[src/rtl/uart_pkg.sv]
// uart_pkg: shared UART definitions.
// FSM encoding, baud shift helper and parity-type names.
package uart_pkg;

    localparam logic [2:0] ST_IDLE   = 3'd0;
    localparam logic [2:0] ST_START  = 3'd1;
    localparam logic [2:0] ST_DATA   = 3'd2;
    localparam logic [2:0] ST_PARITY = 3'd3;
    localparam logic [2:0] ST_STOP   = 3'd4;

    localparam string PAR_NONE = "no parity";
    localparam string PAR_ODD  = "odd parity";
    localparam string PAR_EVEN = "even parity";

    // Clocks per bit: the base divider scaled up for slow rates.
    function automatic logic [15:0] bit_cycles(
        input int          baud,
        input logic [15:0] div
    );
        case (baud)
            2400:    return div << 4;
            4800:    return div << 3;
            9600:    return div << 2;
            19200:   return div << 1;
            38400:   return div;
            115200:  return div;
            default: return div << 2;
        endcase
    endfunction

endpackage

[src/rtl/uart_rx_fifo.sv]
// uart_rx_fifo: first-word-fall-through FIFO.
// A pop frees a full slot for a push in the same cycle.
module uart_rx_fifo #(
    parameter int WIDTH = 8,
    parameter int DEPTH = 16
) (
    input  logic             clk,
    input  logic             rst,
    input  logic             push,
    input  logic             pop,
    input  logic [WIDTH-1:0] din,
    output logic [WIDTH-1:0] dout,
    output logic             full,
    output logic             empty
);

    localparam int AW = $clog2(DEPTH);
    localparam logic [AW:0] FULL_CNT = (AW+1)'(DEPTH);

    logic [WIDTH-1:0] mem [DEPTH];
    logic [AW-1:0]    wr_ptr;
    logic [AW-1:0]    rd_ptr;
    logic [AW:0]      count;
    logic             rd_en;
    logic             wr_en;

    assign empty = (count == '0);
    assign full  = (count == FULL_CNT);
    assign rd_en = pop & ~empty;
    assign wr_en = push & (~full | rd_en);
    assign dout  = empty ? '0 : mem[rd_ptr];

    // Storage array; contents only matter behind the pointers.
    always_ff @(posedge clk) begin
        if (wr_en) mem[wr_ptr] <= din;
    end

    // Pointer and occupancy bookkeeping.
    always_ff @(posedge clk or posedge rst) begin
        if (rst) begin
            wr_ptr <= '0;
            rd_ptr <= '0;
            count  <= '0;
        end else begin
            if (wr_en) wr_ptr <= wr_ptr + 1'b1;
            if (rd_en) rd_ptr <= rd_ptr + 1'b1;
            case ({wr_en, rd_en})
                2'b10:   count <= count + 1'b1;
                2'b01:   count <= count - 1'b1;
                default: count <= count;
            endcase
        end
    end

endmodule

[src/rtl/uart_rx_ctrl.sv]
// uart_rx_ctrl: UART receiver with FWFT output buffer.
// Samples mid-bit after a half-bit start qualification.
module uart_rx_ctrl
    import uart_pkg::*;
#(
    parameter int          BAUDRATE    = 115200,
    parameter logic [15:0] CLK_DIV     = 16'd868,
    parameter string       PARITY_TYPE = "no parity",
    parameter int          FIFO_DEPTH  = 16
) (
    input  logic       sys_clk,
    input  logic       sys_rst,
    input  logic       uart_rx,
    output logic [7:0] rx_data,
    output logic       rx_valid,
    input  logic       rx_ready,
    output logic       frame_err,
    output logic       parity_err,
    output logic       overflow
);

    localparam logic [15:0] BIT_CYC = bit_cycles(BAUDRATE, CLK_DIV);
    localparam logic [15:0] HALF    = BIT_CYC >> 1;
    localparam bit PAR_IS_ODD  = (PARITY_TYPE == PAR_ODD);
    localparam bit PAR_IS_EVEN = (PARITY_TYPE == PAR_EVEN);
    localparam bit PAR_EN      = PAR_IS_ODD | PAR_IS_EVEN;

    logic        rx_meta;
    logic        rxd_s;
    logic        rxd_d;
    logic [2:0]  state;
    logic [15:0] cnt;
    logic [2:0]  bit_idx;
    logic [7:0]  shreg;
    logic        par_bad;
    logic        push_q;
    logic        fe_q;
    logic        pe_q;
    logic        fifo_full;
    logic        fifo_empty;
    logic        half_tick;
    logic        bit_tick;
    logic        par_x;

    assign half_tick = (cnt == HALF - 16'd1);
    assign bit_tick  = (cnt == BIT_CYC - 16'd1);
    assign par_x     = (^shreg) ^ rxd_s;

    // Two-flop synchronizer plus one delay stage for edge detect.
    always_ff @(posedge sys_clk or posedge sys_rst) begin
        if (sys_rst) begin
            rx_meta <= 1'b1;
            rxd_s   <= 1'b1;
            rxd_d   <= 1'b1;
        end else begin
            rx_meta <= uart_rx;
            rxd_s   <= rx_meta;
            rxd_d   <= rxd_s;
        end
    end

    // Frame FSM, baud counter, shift register and result strobes.
    always_ff @(posedge sys_clk or posedge sys_rst) begin
        if (sys_rst) begin
            state   <= ST_IDLE;
            cnt     <= '0;
            bit_idx <= '0;
            shreg   <= '0;
            par_bad <= 1'b0;
            push_q  <= 1'b0;
            fe_q    <= 1'b0;
            pe_q    <= 1'b0;
        end else begin
            push_q <= 1'b0;
            fe_q   <= 1'b0;
            pe_q   <= 1'b0;
            cnt    <= cnt + 16'd1;
            case (state)
                ST_IDLE: begin
                    cnt <= '0;
                    if (rxd_d & ~rxd_s) state <= ST_START;
                end
                ST_START: begin
                    if (half_tick) begin
                        cnt     <= '0;
                        bit_idx <= '0;
                        par_bad <= 1'b0;
                        state   <= rxd_s ? ST_IDLE : ST_DATA;
                    end
                end
                ST_DATA: begin
                    if (bit_tick) begin
                        cnt     <= '0;
                        shreg   <= {rxd_s, shreg[7:1]};
                        bit_idx <= bit_idx + 3'd1;
                        if (bit_idx == 3'd7)
                            state <= PAR_EN ? ST_PARITY : ST_STOP;
                    end
                end
                ST_PARITY: begin
                    if (bit_tick) begin
                        cnt     <= '0;
                        par_bad <= PAR_IS_ODD ? ~par_x : par_x;
                        state   <= ST_STOP;
                    end
                end
                ST_STOP: begin
                    if (bit_tick) begin
                        cnt   <= '0;
                        state <= ST_IDLE;
                        if (!rxd_s)       fe_q   <= 1'b1;
                        else if (par_bad) pe_q   <= 1'b1;
                        else              push_q <= 1'b1;
                    end
                end
                default: state <= ST_IDLE;
            endcase
        end
    end

    uart_rx_fifo #(
        .WIDTH (8),
        .DEPTH (FIFO_DEPTH)
    ) u_fifo (
        .clk   (sys_clk),
        .rst   (sys_rst),
        .push  (push_q),
        .pop   (rx_ready),
        .din   (shreg),
        .dout  (rx_data),
        .full  (fifo_full),
        .empty (fifo_empty)
    );

    assign rx_valid   = ~fifo_empty;
    assign frame_err  = fe_q;
    assign parity_err = pe_q;
    assign overflow   = push_q & fifo_full & ~rx_ready;

endmodule

[config.mk]
export PLATFORM = ihp-sg13g2
export DESIGN_NAME = uart_rx_ctrl
export DESIGN_NICKNAME = d
export VERILOG_FILES = /design/src/rtl/uart_pkg.sv /design/src/rtl/uart_rx_fifo.sv /design/src/rtl/uart_rx_ctrl.sv
export SDC_FILE = /design/constraint.sdc
export NUM_CORES = 1
export LEC_CHECK = 0
export BUFFER_PORTS_ARGS = -buffer_cell sg13g2_buf_2
export CELL_PAD_IN_SITES_DETAIL_PLACEMENT = 1
export CELL_PAD_IN_SITES_GLOBAL_PLACEMENT = 1
export CORE_MARGIN = 17
export CORE_UTILIZATION = 30
export DETAILED_ROUTE_END_ITERATION = 10
export GPL_TIMING_DRIVEN = 0
export PLACE_DENSITY_LB_ADDON = 0.1
export SLEW_MARGIN = 20
export SYNTH_ARGS = -nofsm -noshare
export SYNTH_HDL_FRONTEND = slang
export SYNTH_SLANG_ARGS = --single-unit
[constraint.sdc]
create_clock -name sys_clk -period 2 [get_ports sys_clk]
set_input_delay 0.3 -clock sys_clk [delete_from_list [all_inputs] [get_ports sys_clk]]
set_output_delay 0.3 -clock sys_clk [all_outputs]
set_load 0.01 [all_outputs]
==> flow_metrics.py, run 1 <==
metrics = {
    "outcome": {
        "status": "finished, violations left",
        "violations": "max-fanout violations",
    },
    "route": {
        "first_pass_iters": 4,
        "drt-total-wl_um": 33800,
        "remaining_drc_errors": 0,
        "drt_iter0_markers": 245,
        "via_count": 5301,
        "ant_nets": 0,
        "vias_per_cell": 6.09,
        "wire_per_inst_um": 38.8,
    },
    "logic_synthesis": {
        "synthTopCellsByCount": "178 x dfrbpq_1, 136 x mux2_1, 40 x mux4_1",
        "synth_flop_cell": "dfrbpq_1",
        "syn_inst": 622,
        "yosysTopAreaCell": "dfrbpq_1",
        "ys_seq_elements": 178,
        "yosys_warnings": 1,
        "synth_top_area_share_pct": 57.0,
        "seq_area_frac_synth_pct": 57.0,
        "synth.cell_area_um2": 15300,
        "yosysMostFrequentCell": "dfrbpq_1",
        "synth_cell_types": 31,
        "postSynthAreaPerCell_um2": 24.6,
        "synthTopCellsByArea": "dfrbpq_1 57%, mux2_1 16%, mux4_1 10%",
    },
    "clocking": {
        "cts_root_buf": "buf_8",
        "clock_sinks": 178,
        "hold_buffers": 0,
        "clk_pin_slew_worst_paths_ns": 0.03,
        "cts_buffers": 49,
        "clkLatencyLatePin_ns": 0.38,
        "cts_tree": "done",
        "h-tree-depth": 5,
        "clockBufferDepth": 3,
    },
    "timing": {
        "finalSetupTns_ns": 0,
        "finalHoldViolCount": 0,
        "setup_slack_ns": 0.133,
        "drv_fanout": 1,
        "min_period_ns": 1.87,
        "setup_violations": 0,
        "maxSlewHeadroom_pct": 84.7,
        "fmax_mhz": 536,
        "rsz0062_at_grt": "no",
        "whs_ns": 0.0406,
        "post-route-period-util_pct": 93.4,
        "maxSlewViolCount": 0,
        "worstMarginPinSlew_ns": 0.383,
        "skew_ns": 0.00802,
    },
    "setup_path": {
        "slowest_delay_ns": 0.23,
        "start_kind": "register",
        "critPathMaxFanout": 8,
        "end_kind": "output port",
        "worstSetupPathType": "reg -> out",
        "cp.required_ns": 1.70,
        "crit_slowest_cell": "mux4_1",
        "critPathBufInv": 5,
        "path_delay_family": "buffers and inverters",
        "arrival_ns": 1.57,
        "crit_chain": "buf_4 -> buf_16 -> buf_4 -> buf_8 -> mux4_1 -> mux4_1 -> and2_1 -> buf_2",
    },
    "global_route": {
        "grt_usage_pct": 6.72,
        "grt_pass1_wl_um": 49800,
        "grt_max_degree": 17,
        "grt-ovfl-total": 0,
        "grt_pass1_vias": 6035,
        "antenna_found_initial": 0,
    },
    "placement": {
        "place.gp.congestion": 0.452,
        "dp.final_hpwl_um": 23600,
        "dp_slack_ns": -0.424,
        "placed_cells": 802,
        "port_buffers": 15,
    },
    "layout": {
        "fin_nets": 862,
        "drive_above_1_share_pct": 12.5,
        "postLayoutCoreUtil_pct": 36.8,
        "final_cells": 870,
        "diodes": 0,
        "area_delta_synth_final_pct": 20.7,
    },
    "floorplan": {
        "start_util_pct": 30.5,
        "io_pins": 16,
        "num_rows": 59,
        "dieWidth_um": 260,
        "coreArea_um2": 50200,
        "fp.dieArea_um2": 67500,
        "die_height_um": 260,
        "taps": 0,
    },
    "power_and_ir_drop": {
        "vdd_ir_drop_max_mv": 5.59,
        "p_per_area_nw_per_um2": 572,
        "power_frac_clock_pct": 34.3,
        "p_sw_share_pct": 19.1,
        "switching_power_mw": 2.02,
        "leakagePower_nw": 2040,
        "p_int_mw": 8.55,
        "p_seq_share_pct": 48.1,
        "p_comb_share_pct": 17.6,
    },
    "hold_path": {
        "holdCritPathClass": "in -> reg",
    },
    "flow_run": {
        "maxCapViolations": 0,
    },
}
metrics by stage:
| step | instance area, µm² | total power [mW] |
|---|---|---|
| floorplan | 16200 | 6.39 |
| global placement | 16400 | 6.77 |
| detailed placement | 16600 | 6.85 |
| CTS | 18300 | 10.6 |
| global route | 18500 | 10.9 |
| finish | 18500 | 10.6 |
timing repair:
action / in CTS / in global routing
endpoints found under the setup margin: 8 / 9
pin swaps: 0 / 2
setup buffers: 0 / 6
gates resized for setup: 29 / 8
layout by cell type (no fill, tap or decap), types with 8 or more instances in the layout:
cell type	count
a21oi_1	9
buf_2	28
buf_4	17
nand2_1	22
mux2_1	136
tiehi	128
mux4_1	40
buf_1	61
xor2_1	11
buf_8	37
buf_16	19
and2_1	17
nand3_1	23
dfrbpq_1	177
nor2_1	27
inv_1	30
nor4_1	8
o21ai_1	12
xnor2_1	22
nor3_1	8
cells by family after synthesis:
logic type / count (synthesis) / share of synthesized area [%]
flip-flops: 178 / 57.0
multiplexers: 176 / 26.1
AND/OR/NAND/NOR: 136 / 8.16
buffers and inverters: 71 / 3.90
XOR/XNOR: 33 / 3.13
AO/OA/AOI/OAI: 27 / 1.69
other: 1 / 0.0474
flip-flops by register name (all words and copies together), names as in the netlist, 3 cells and up:
| name | count |
|---|---|
| u_fifo.mem | 128 |
| cnt | 16 |
| shreg | 8 |
| u_fifo.count | 5 |
| u_fifo.rd_ptr | 4 |
| u_fifo.wr_ptr | 4 |
| bit_idx | 3 |
| state | 3 |
power groups by stage:
stage	combinational (mW)	sequential [mW]	clock, mW
final	1.86	5.08	3.63
after global routing	1.98	5.09	3.84
after CTS	1.81	5.09	3.67
after detailed placement	1.75	5.10	0
after global placement	1.66	5.10	0
after floorplan	1.30	5.09	0
worst paths after layout:
path	start	endpoint	slack (ns)	depth (start not counted)
max in group asynchronous	sys_rst	cnt[14]$_DFF_PP0_	0.90	6
worst max-delay path	u_fifo.rd_ptr[0]$_DFFE_PP0P_	rx_data[0]	0.13	8
min in group asynchronous	sys_rst	u_fifo.rd_ptr[3]$_DFFE_PP0P_	0.32	3
worst min register to register	rx_meta$_DFF_PP1_	rxd_s$_DFF_PP1_	0.19	0
worst max register to register	u_fifo.count[0]$_DFFE_PP0P_	u_fifo.mem[10][4]$_DFFE_PP_	0.35	9
worst min-delay path	uart_rx	rx_meta$_DFF_PP1_	0.04	2
final cells by class:
type | count | area (µm²)
plain buffers | 54 | 561
clock buffers | 49 | 1500
clock inverters | 14 | 76.2
fillers | 3275 | 31700
inverters | 16 | 87.1
multi-input cells | 372 | 5980
flip-flops and latches | 178 | 8720
tie cells | 128 | 929
repair buffers | 59 | 613
layer usage:
| layer | routed length (µm) | up-vias | global-route usage, % |
|---|---|---|---|
| Metal1 | - | 2763 | - |
| Metal2 | 17400 | 2494 | 15.8 |
| Metal3 | 16000 | 42 | 11.5 |
| Metal4 | 351 | 2 | 0.0191 |
| Metal5 | 21 | - | 0 |
worst register-to-register path, stage delays in order, from the launching register on:
cell and delay, ns:
dfrbpq_1 0.17, buf_4 0.09, nor4_2 0.26, nand3_1 0.14
buf_2 0.12, buf_4 0.08, buf_1 0.15, nand3_1 0.06
buf_2 0.24, mux2_1 0.23
Power figures use the tool's default switching activity.
==> run 2, diff against run 1 <==
CORE_ASPECT_RATIO = 1.75   (was default)
CORE_UTILIZATION = 40   (was 30)
==> run 2 against run 1 <==
Compared with the run above:
- the run still ends with max-fanout violations unresolved
- global-route usage is 1.5 points higher
- sequential power about the same
- die area decreased by 21%
- worst setup slack improved by 0.0090 ns
- core utilization is 13 points higher
- cell area hardly changed
- clock skew fell by 0.0022 ns
- power is 0.84% lower
- critical path type unchanged
- worst hold slack better by 0.13 ns
- fmax increased by 0.49%
- non-clock buffer count down 4
- sequential cell count unchanged
- critical endpoint is now rx_data[4]
==> flow_metrics.py, run 2 (same netlist as run 1, synthesis figures left out) <==
metrics = {
    "outcome": {
        "status": "finished, violations left",
        "violations": "max-fanout violations",
    },
    "timing": {
        "drv_fanout": 1,
        "min_period_ns": 1.86,
        "finalHoldViolCount": 0,
        "setup_violations": 0,
        "fmax_mhz": 538,
        "maxSlewViolCount": 0,
        "skew_ns": 0.00581,
        "worstMarginPinSlew_ns": 0.418,
        "rsz0062_at_grt": "no",
        "post-route-period-util_pct": 92.9,
        "maxSlewHeadroom_pct": 83.3,
    },
    "layout": {
        "nFillCells": 2239,
        "largest_register_ffs": 128,
        "design_area_um2": 18500,
        "area_delta_synth_final_pct": 20.8,
        "regArea_um2": 8720,
        "postLayoutCoreUtil_pct": 49.5,
        "multi_input_area_um2": 5980,
        "regMostFlops": "u_fifo.mem",
        "drive_above_1_share_pct": 12.4,
        "final_cell_mix": "177 x dfrbpq_1, 136 x mux2_1, 128 x tiehi",
        "fin_nets": 858,
        "diodes": 0,
        "top_regs": "u_fifo.mem x128, cnt x16, shreg x8",
        "final_common_cell": "dfrbpq_1",
    },
    "hold_path": {
        "whs_path_depth": 3,
        "holdCritPathClass": "in -> reg",
        "worstHoldStart": "rx_ready",
        "hold_path_end": "u_fifo.count[4]$_DFFE_PP0P_",
    },
    "global_route": {
        "grt_usage_pct": 8.23,
        "grt_pass1_vias": 5833,
        "grt-ovfl-total": 0,
        "antenna_found_initial": 0,
        "grt_pass1_wl_um": 46900,
        "grt_max_degree": 17,
    },
    "power_and_ir_drop": {
        "vdd_ir_drop_max_mv": 9.08,
        "finalPower_mw": 10.5,
        "leakagePower_nw": 1230,
        "p_per_area_nw_per_um2": 567,
    },
    "route": {
        "ant_nets": 0,
        "first_pass_iters": 4,
        "wire_per_inst_um": 36.5,
        "vias_per_cell": 6.24,
        "via_count": 5402,
        "remaining_drc_errors": 0,
        "drt-total-wl_um": 31600,
        "drt_iter0_markers": 266,
    },
    "clocking": {
        "clockBufferDepth": 3,
        "clk_pin_slew_worst_paths_ns": 0.03,
        "cts_buffers": 49,
        "clkLatencyLatePin_ns": 0.37,
        "clock_sinks": 178,
        "h-tree-depth": 5,
        "cts_root_buf": "buf_8",
        "cts_tree": "done",
    },
    "flow_run": {
        "maxCapViolations": 0,
    },
    "setup_path": {
        "cp.required_ns": 1.70,
        "crit_chain": "buf_2 -> buf_4 -> mux4_1 -> mux4_1 -> and2_1 -> buf_2",
        "start_kind": "register",
        "end_kind": "output port",
        "reg2reg_from": "u_fifo.count[0]$_DFFE_PP0P_",
        "reg2reg_depth": 8,
        "reg2reg_slack_ns": 0.31,
        "arrival_ns": 1.56,
        "critPathMaxFanout": 8,
        "slowest_delay_ns": 0.28,
        "crit_slowest_cell": "dfrbpq_2",
        "r2r-end": "u_fifo.mem[2][6]$_DFFE_PP_",
        "worstSetupPathType": "reg -> out",
    },
    "floorplan": {
        "num_rows": 67,
        "dieWidth_um": 182,
        "taps": 0,
        "coreArea_um2": 37300,
        "die_height_um": 293,
        "fp.dieArea_um2": 53200,
        "start_util_pct": 41.0,
        "io_pins": 16,
    },
    "placement": {
        "place.gp.congestion": 0.457,
        "dp.final_hpwl_um": 23500,
        "place_area_um2": 16600,
        "port_buffers": 15,
    },
}
[run 2: cell count changes in the layout (fill, tap and decap cells not counted), sizes merged]
cell	delta
dlygate4sd3	+1
buf	-5
[run 2: area by class of cell]
class	instances	area share, %
Multi-Input combinational cell	372	32.4
Inverter	16	0.471
Clock inverter	14	0.412
Buffer	54	3.19
Sequential cell	178	47.2
Clock buffer	49	8.14
Timing Repair Buffer	55	3.19
Tie cell	128	5.03
[run 2: report_power, final]
group          total (mW)  switching (mW)  internal, mW
Sequential           5.09          0.0945          5.00
Combinational        1.84           0.664          1.17
Clock                3.55            1.15          2.39
Total                10.5            1.91          8.57
[run 2: repair_timing]
item / in CTS / in global routing
hold endpoints to repair: 0 / 1
endpoints found under the setup margin: 8 / 8
gates resized for setup: 26 / 11
hold buffers: 0 / 1
setup buffers: 0 / 1
[run 2: through the flow]
stage	hold slack (ns)	TNS [ns]	setup WS, ns	cells
after floorplan	0.184	0	0.574	749
after global placement	0.186	0	0.0964	764
after detailed placement	0.185	-2.98	-0.443	803
after CTS	0.00707	0	0.00934	865
after global routing	0.154	0	0.00372	866
final	0.174	0	0.142	866
[run 2: worst max path at each step]
stage / start / end / cells after the start
after floorplan: u_fifo.rd_ptr[0]$_DFFE_PP0P_ / rx_data[0] / 5
after global placement: sys_rst / shreg[5]$_DFFE_PP0P_ / 2
after detailed placement: u_fifo.rd_ptr[0]$_DFFE_PP0P_ / rx_data[4] / 8
after CTS: u_fifo.rd_ptr[0]$_DFFE_PP0P_ / rx_data[4] / 8
after global routing: u_fifo.rd_ptr[0]$_DFFE_PP0P_ / rx_data[4] / 8
final: u_fifo.rd_ptr[2]$_DFFE_PP0P_ / rx_data[4] / 6
[run 2: routing by layer]
metal	track usage, %	wire (µm)
Metal2	23.4	18700
Metal3	10.8	11800
Metal4	0.287	1180
Metal5	0	0
[run 2: worst max-delay path: cells and delay by family (launching register included)]
family        cells  cell delay (ns)
buf+inv           3             0.41
mux               2             0.40
flops             1             0.28
simple gates      1             0.09
==> run 3, diff against run 2 <==
CORE_MARGIN = 22   (was 17)
REMOVE_ABC_BUFFERS = 1   (was default)
SETUP_SLACK_MARGIN = 0.3   (was default)
==> run 3 against run 2 <==
Compared with the run above:
- largest power group unchanged
- clock-buffer cell count stayed put
- largest cell class unchanged
- via count is 5.7% lower
- the flow still finishes with violations (max-fanout violations)
- sequential power barely moved
- worst hold slack lost 0.14 ns
- non-clock buffer count down 24
- cell count down 2.8%
- routed wire length decreased by 8.1%
- critical path depth up 1
- clock power is essentially flat
- die area increased by 9.1%
- cell area is 0.11% lower
==> flow_metrics.py, run 3 (same netlist as run 1, synthesis figures left out) <==
metrics = {
    "route": {
        "drt-total-wl_um": 29100,
        "remaining_drc_errors": 0,
        "drt_iter0_markers": 276,
        "first_pass_iters": 4,
        "ant_nets": 0,
        "wire_per_inst_um": 34.5,
        "via_count": 5093,
        "vias_per_cell": 6.05,
    },
    "clocking": {
        "clkLatencyLatePin_ns": 0.38,
        "hold_buffers": 0,
        "cts_buffers": 49,
        "clk_pin_slew_worst_paths_ns": 0.03,
        "cts_root_buf": "buf_8",
        "h-tree-depth": 5,
        "clock_sinks": 178,
        "clockBufferDepth": 3,
        "cts_tree": "done",
    },
    "setup_path": {
        "start_kind": "register",
        "crit_slowest_cell": "mux4_1",
        "reg2reg_slack_ns": 0.47,
        "end_kind": "output port",
        "cp.required_ns": 1.70,
        "critPathMaxFanout": 8,
        "slowest_delay_ns": 0.24,
        "crit_chain": "buf_8 -> buf_16 -> buf_16 -> mux4_1 -> mux4_1 -> and2_1 -> buf_2",
        "worstSetupPathType": "reg -> out",
        "arrival_ns": 1.44,
    },
    "timing": {
        "skew_ns": 0.00937,
        "min_period_ns": 1.74,
        "worstMarginPinSlew_ns": 0.432,
        "whs_ns": 0.0346,
        "drv_fanout": 1,
        "fmax_mhz": 574,
        "finalHoldViolCount": 0,
        "maxSlewHeadroom_pct": 82.8,
        "setup_violations": 0,
        "setup_slack_ns": 0.256,
        "maxSlewViolCount": 0,
        "post-route-period-util_pct": 87.2,
        "rsz0062_at_grt": "yes",
    },
    "layout": {
        "final_cell_mix": "176 x dfrbpq_1, 136 x mux2_1, 128 x tiehi",
        "final_common_cell": "dfrbpq_1",
        "largest_register_ffs": 128,
        "final_cells": 842,
        "regMostFlops": "u_fifo.mem",
        "top_regs": "u_fifo.mem x128, cnt x16, shreg x8",
        "diodes": 0,
        "drive_above_1_share_pct": 13.4,
        "area_delta_synth_final_pct": 20.6,
        "fin_nets": 834,
        "nFillCells": 2293,
    },
    "power_and_ir_drop": {
        "vdd_ir_drop_max_mv": 5.48,
        "leakagePower_nw": 1270,
        "p_per_area_nw_per_um2": 575,
        "finalPower_mw": 10.6,
    },
    "outcome": {
        "status": "finished, violations left",
        "violations": "max-fanout violations",
    },
    "placement": {
        "place.gp.congestion": 0.472,
        "dp.final_hpwl_um": 21700,
        "dp_slack_ns": -0.211,
        "port_buffers": 15,
        "placed_cells": 761,
    },
    "global_route": {
        "grt_pass1_wl_um": 44200,
        "antenna_found_initial": 0,
        "grt_pass1_vias": 5752,
        "grt_usage_pct": 6.86,
        "grt-ovfl-total": 0,
        "grt_max_degree": 17,
    },
    "floorplan": {
        "io_pins": 16,
        "start_util_pct": 40.4,
        "coreArea_um2": 37900,
        "dieWidth_um": 192,
        "num_rows": 68,
        "taps": 0,
        "die_height_um": 303,
        "fp.dieArea_um2": 58100,
    },
    "hold_path": {
        "holdCritPathClass": "in -> reg",
    },
    "flow_run": {
        "maxCapViolations": 0,
    },
}
[run 3: cell types whose count changed in the layout (fill, tap and decap cells not counted), moves of 3 or more]
cell	change
buf_1	-15
buf_16	+3
buf_2	-8
buf_4	-6
buf_8	+3
nand2_1	-3
nand2_2	+3
nor2_1	-8
nor2_2	+8
[run 3: cell type report]
cell class	count	area, µm²	area share [%]
sequential	178	8720	47.3
tie	128	929	5.03
clock inverter	14	76.2	0.413
timing repair buffer	85	1100	5.97
multi-input combinational	372	6040	32.7
clock buffer	49	1500	8.15
inverter	16	87.1	0.472
[run 3: where the power goes]
part	switching [mW]	internal, mW
clock network	1.16	2.39
registers	0.110	5.00
logic	0.626	1.32
[run 3: metrics by stage]
stage / util, % / area [µm²] / TNS (ns)
after floorplan: - / 15700 / -0.397
after global placement: 41.8 / 15900 / -5.54
after detailed placement: 42.8 / 16200 / -0.886
after CTS: 48.6 / 18400 / 0
after global routing: 48.7 / 18500 / 0
final: 48.7 / 18500 / 0
[run 3: layer usage]
layer | up-vias | GRT usage, % | routed length [µm]
Metal3 | 19 | 9.42 | 10900
Metal5 | - | 0 | 0
Metal2 | 2366 | 19.0 | 17900
Metal4 | 0 | 0 | 226
Metal1 | 2708 | - | -
[run 3: worst paths after layout]
kind                                                   start                   end  cells after the start
worst max-delay path            u_fifo.rd_ptr[0]$_DFFE_PP0P_            rx_data[1]                      7
worst min-delay path                                 uart_rx     rx_meta$_DFF_PP1_                      2
worst max register to register              cnt[2]$_DFF_PP0_  shreg[3]$_DFFE_PP0P_                      6
worst min register to register             rx_meta$_DFF_PP1_       rxd_s$_DFF_PP1_                      0
max in group asynchronous                            sys_rst   frame_err$_DFF_PP0_                      6
min in group asynchronous                            sys_rst  shreg[3]$_DFFE_PP0P_                      4
[run 3: critical path, delay by kind of cell, from the launching register on]
family	cells	cell delay (ns)
flops	1	0.21
buf+inv	4	0.32
mux	2	0.45
simple gates	1	0.09
[run 3: repair_timing]
action / CTS / global route
gates resized for setup: 52 / 10
pin swaps: 6 / 1
setup buffers: 16 / 2
setup endpoints to repair: 74 / 74
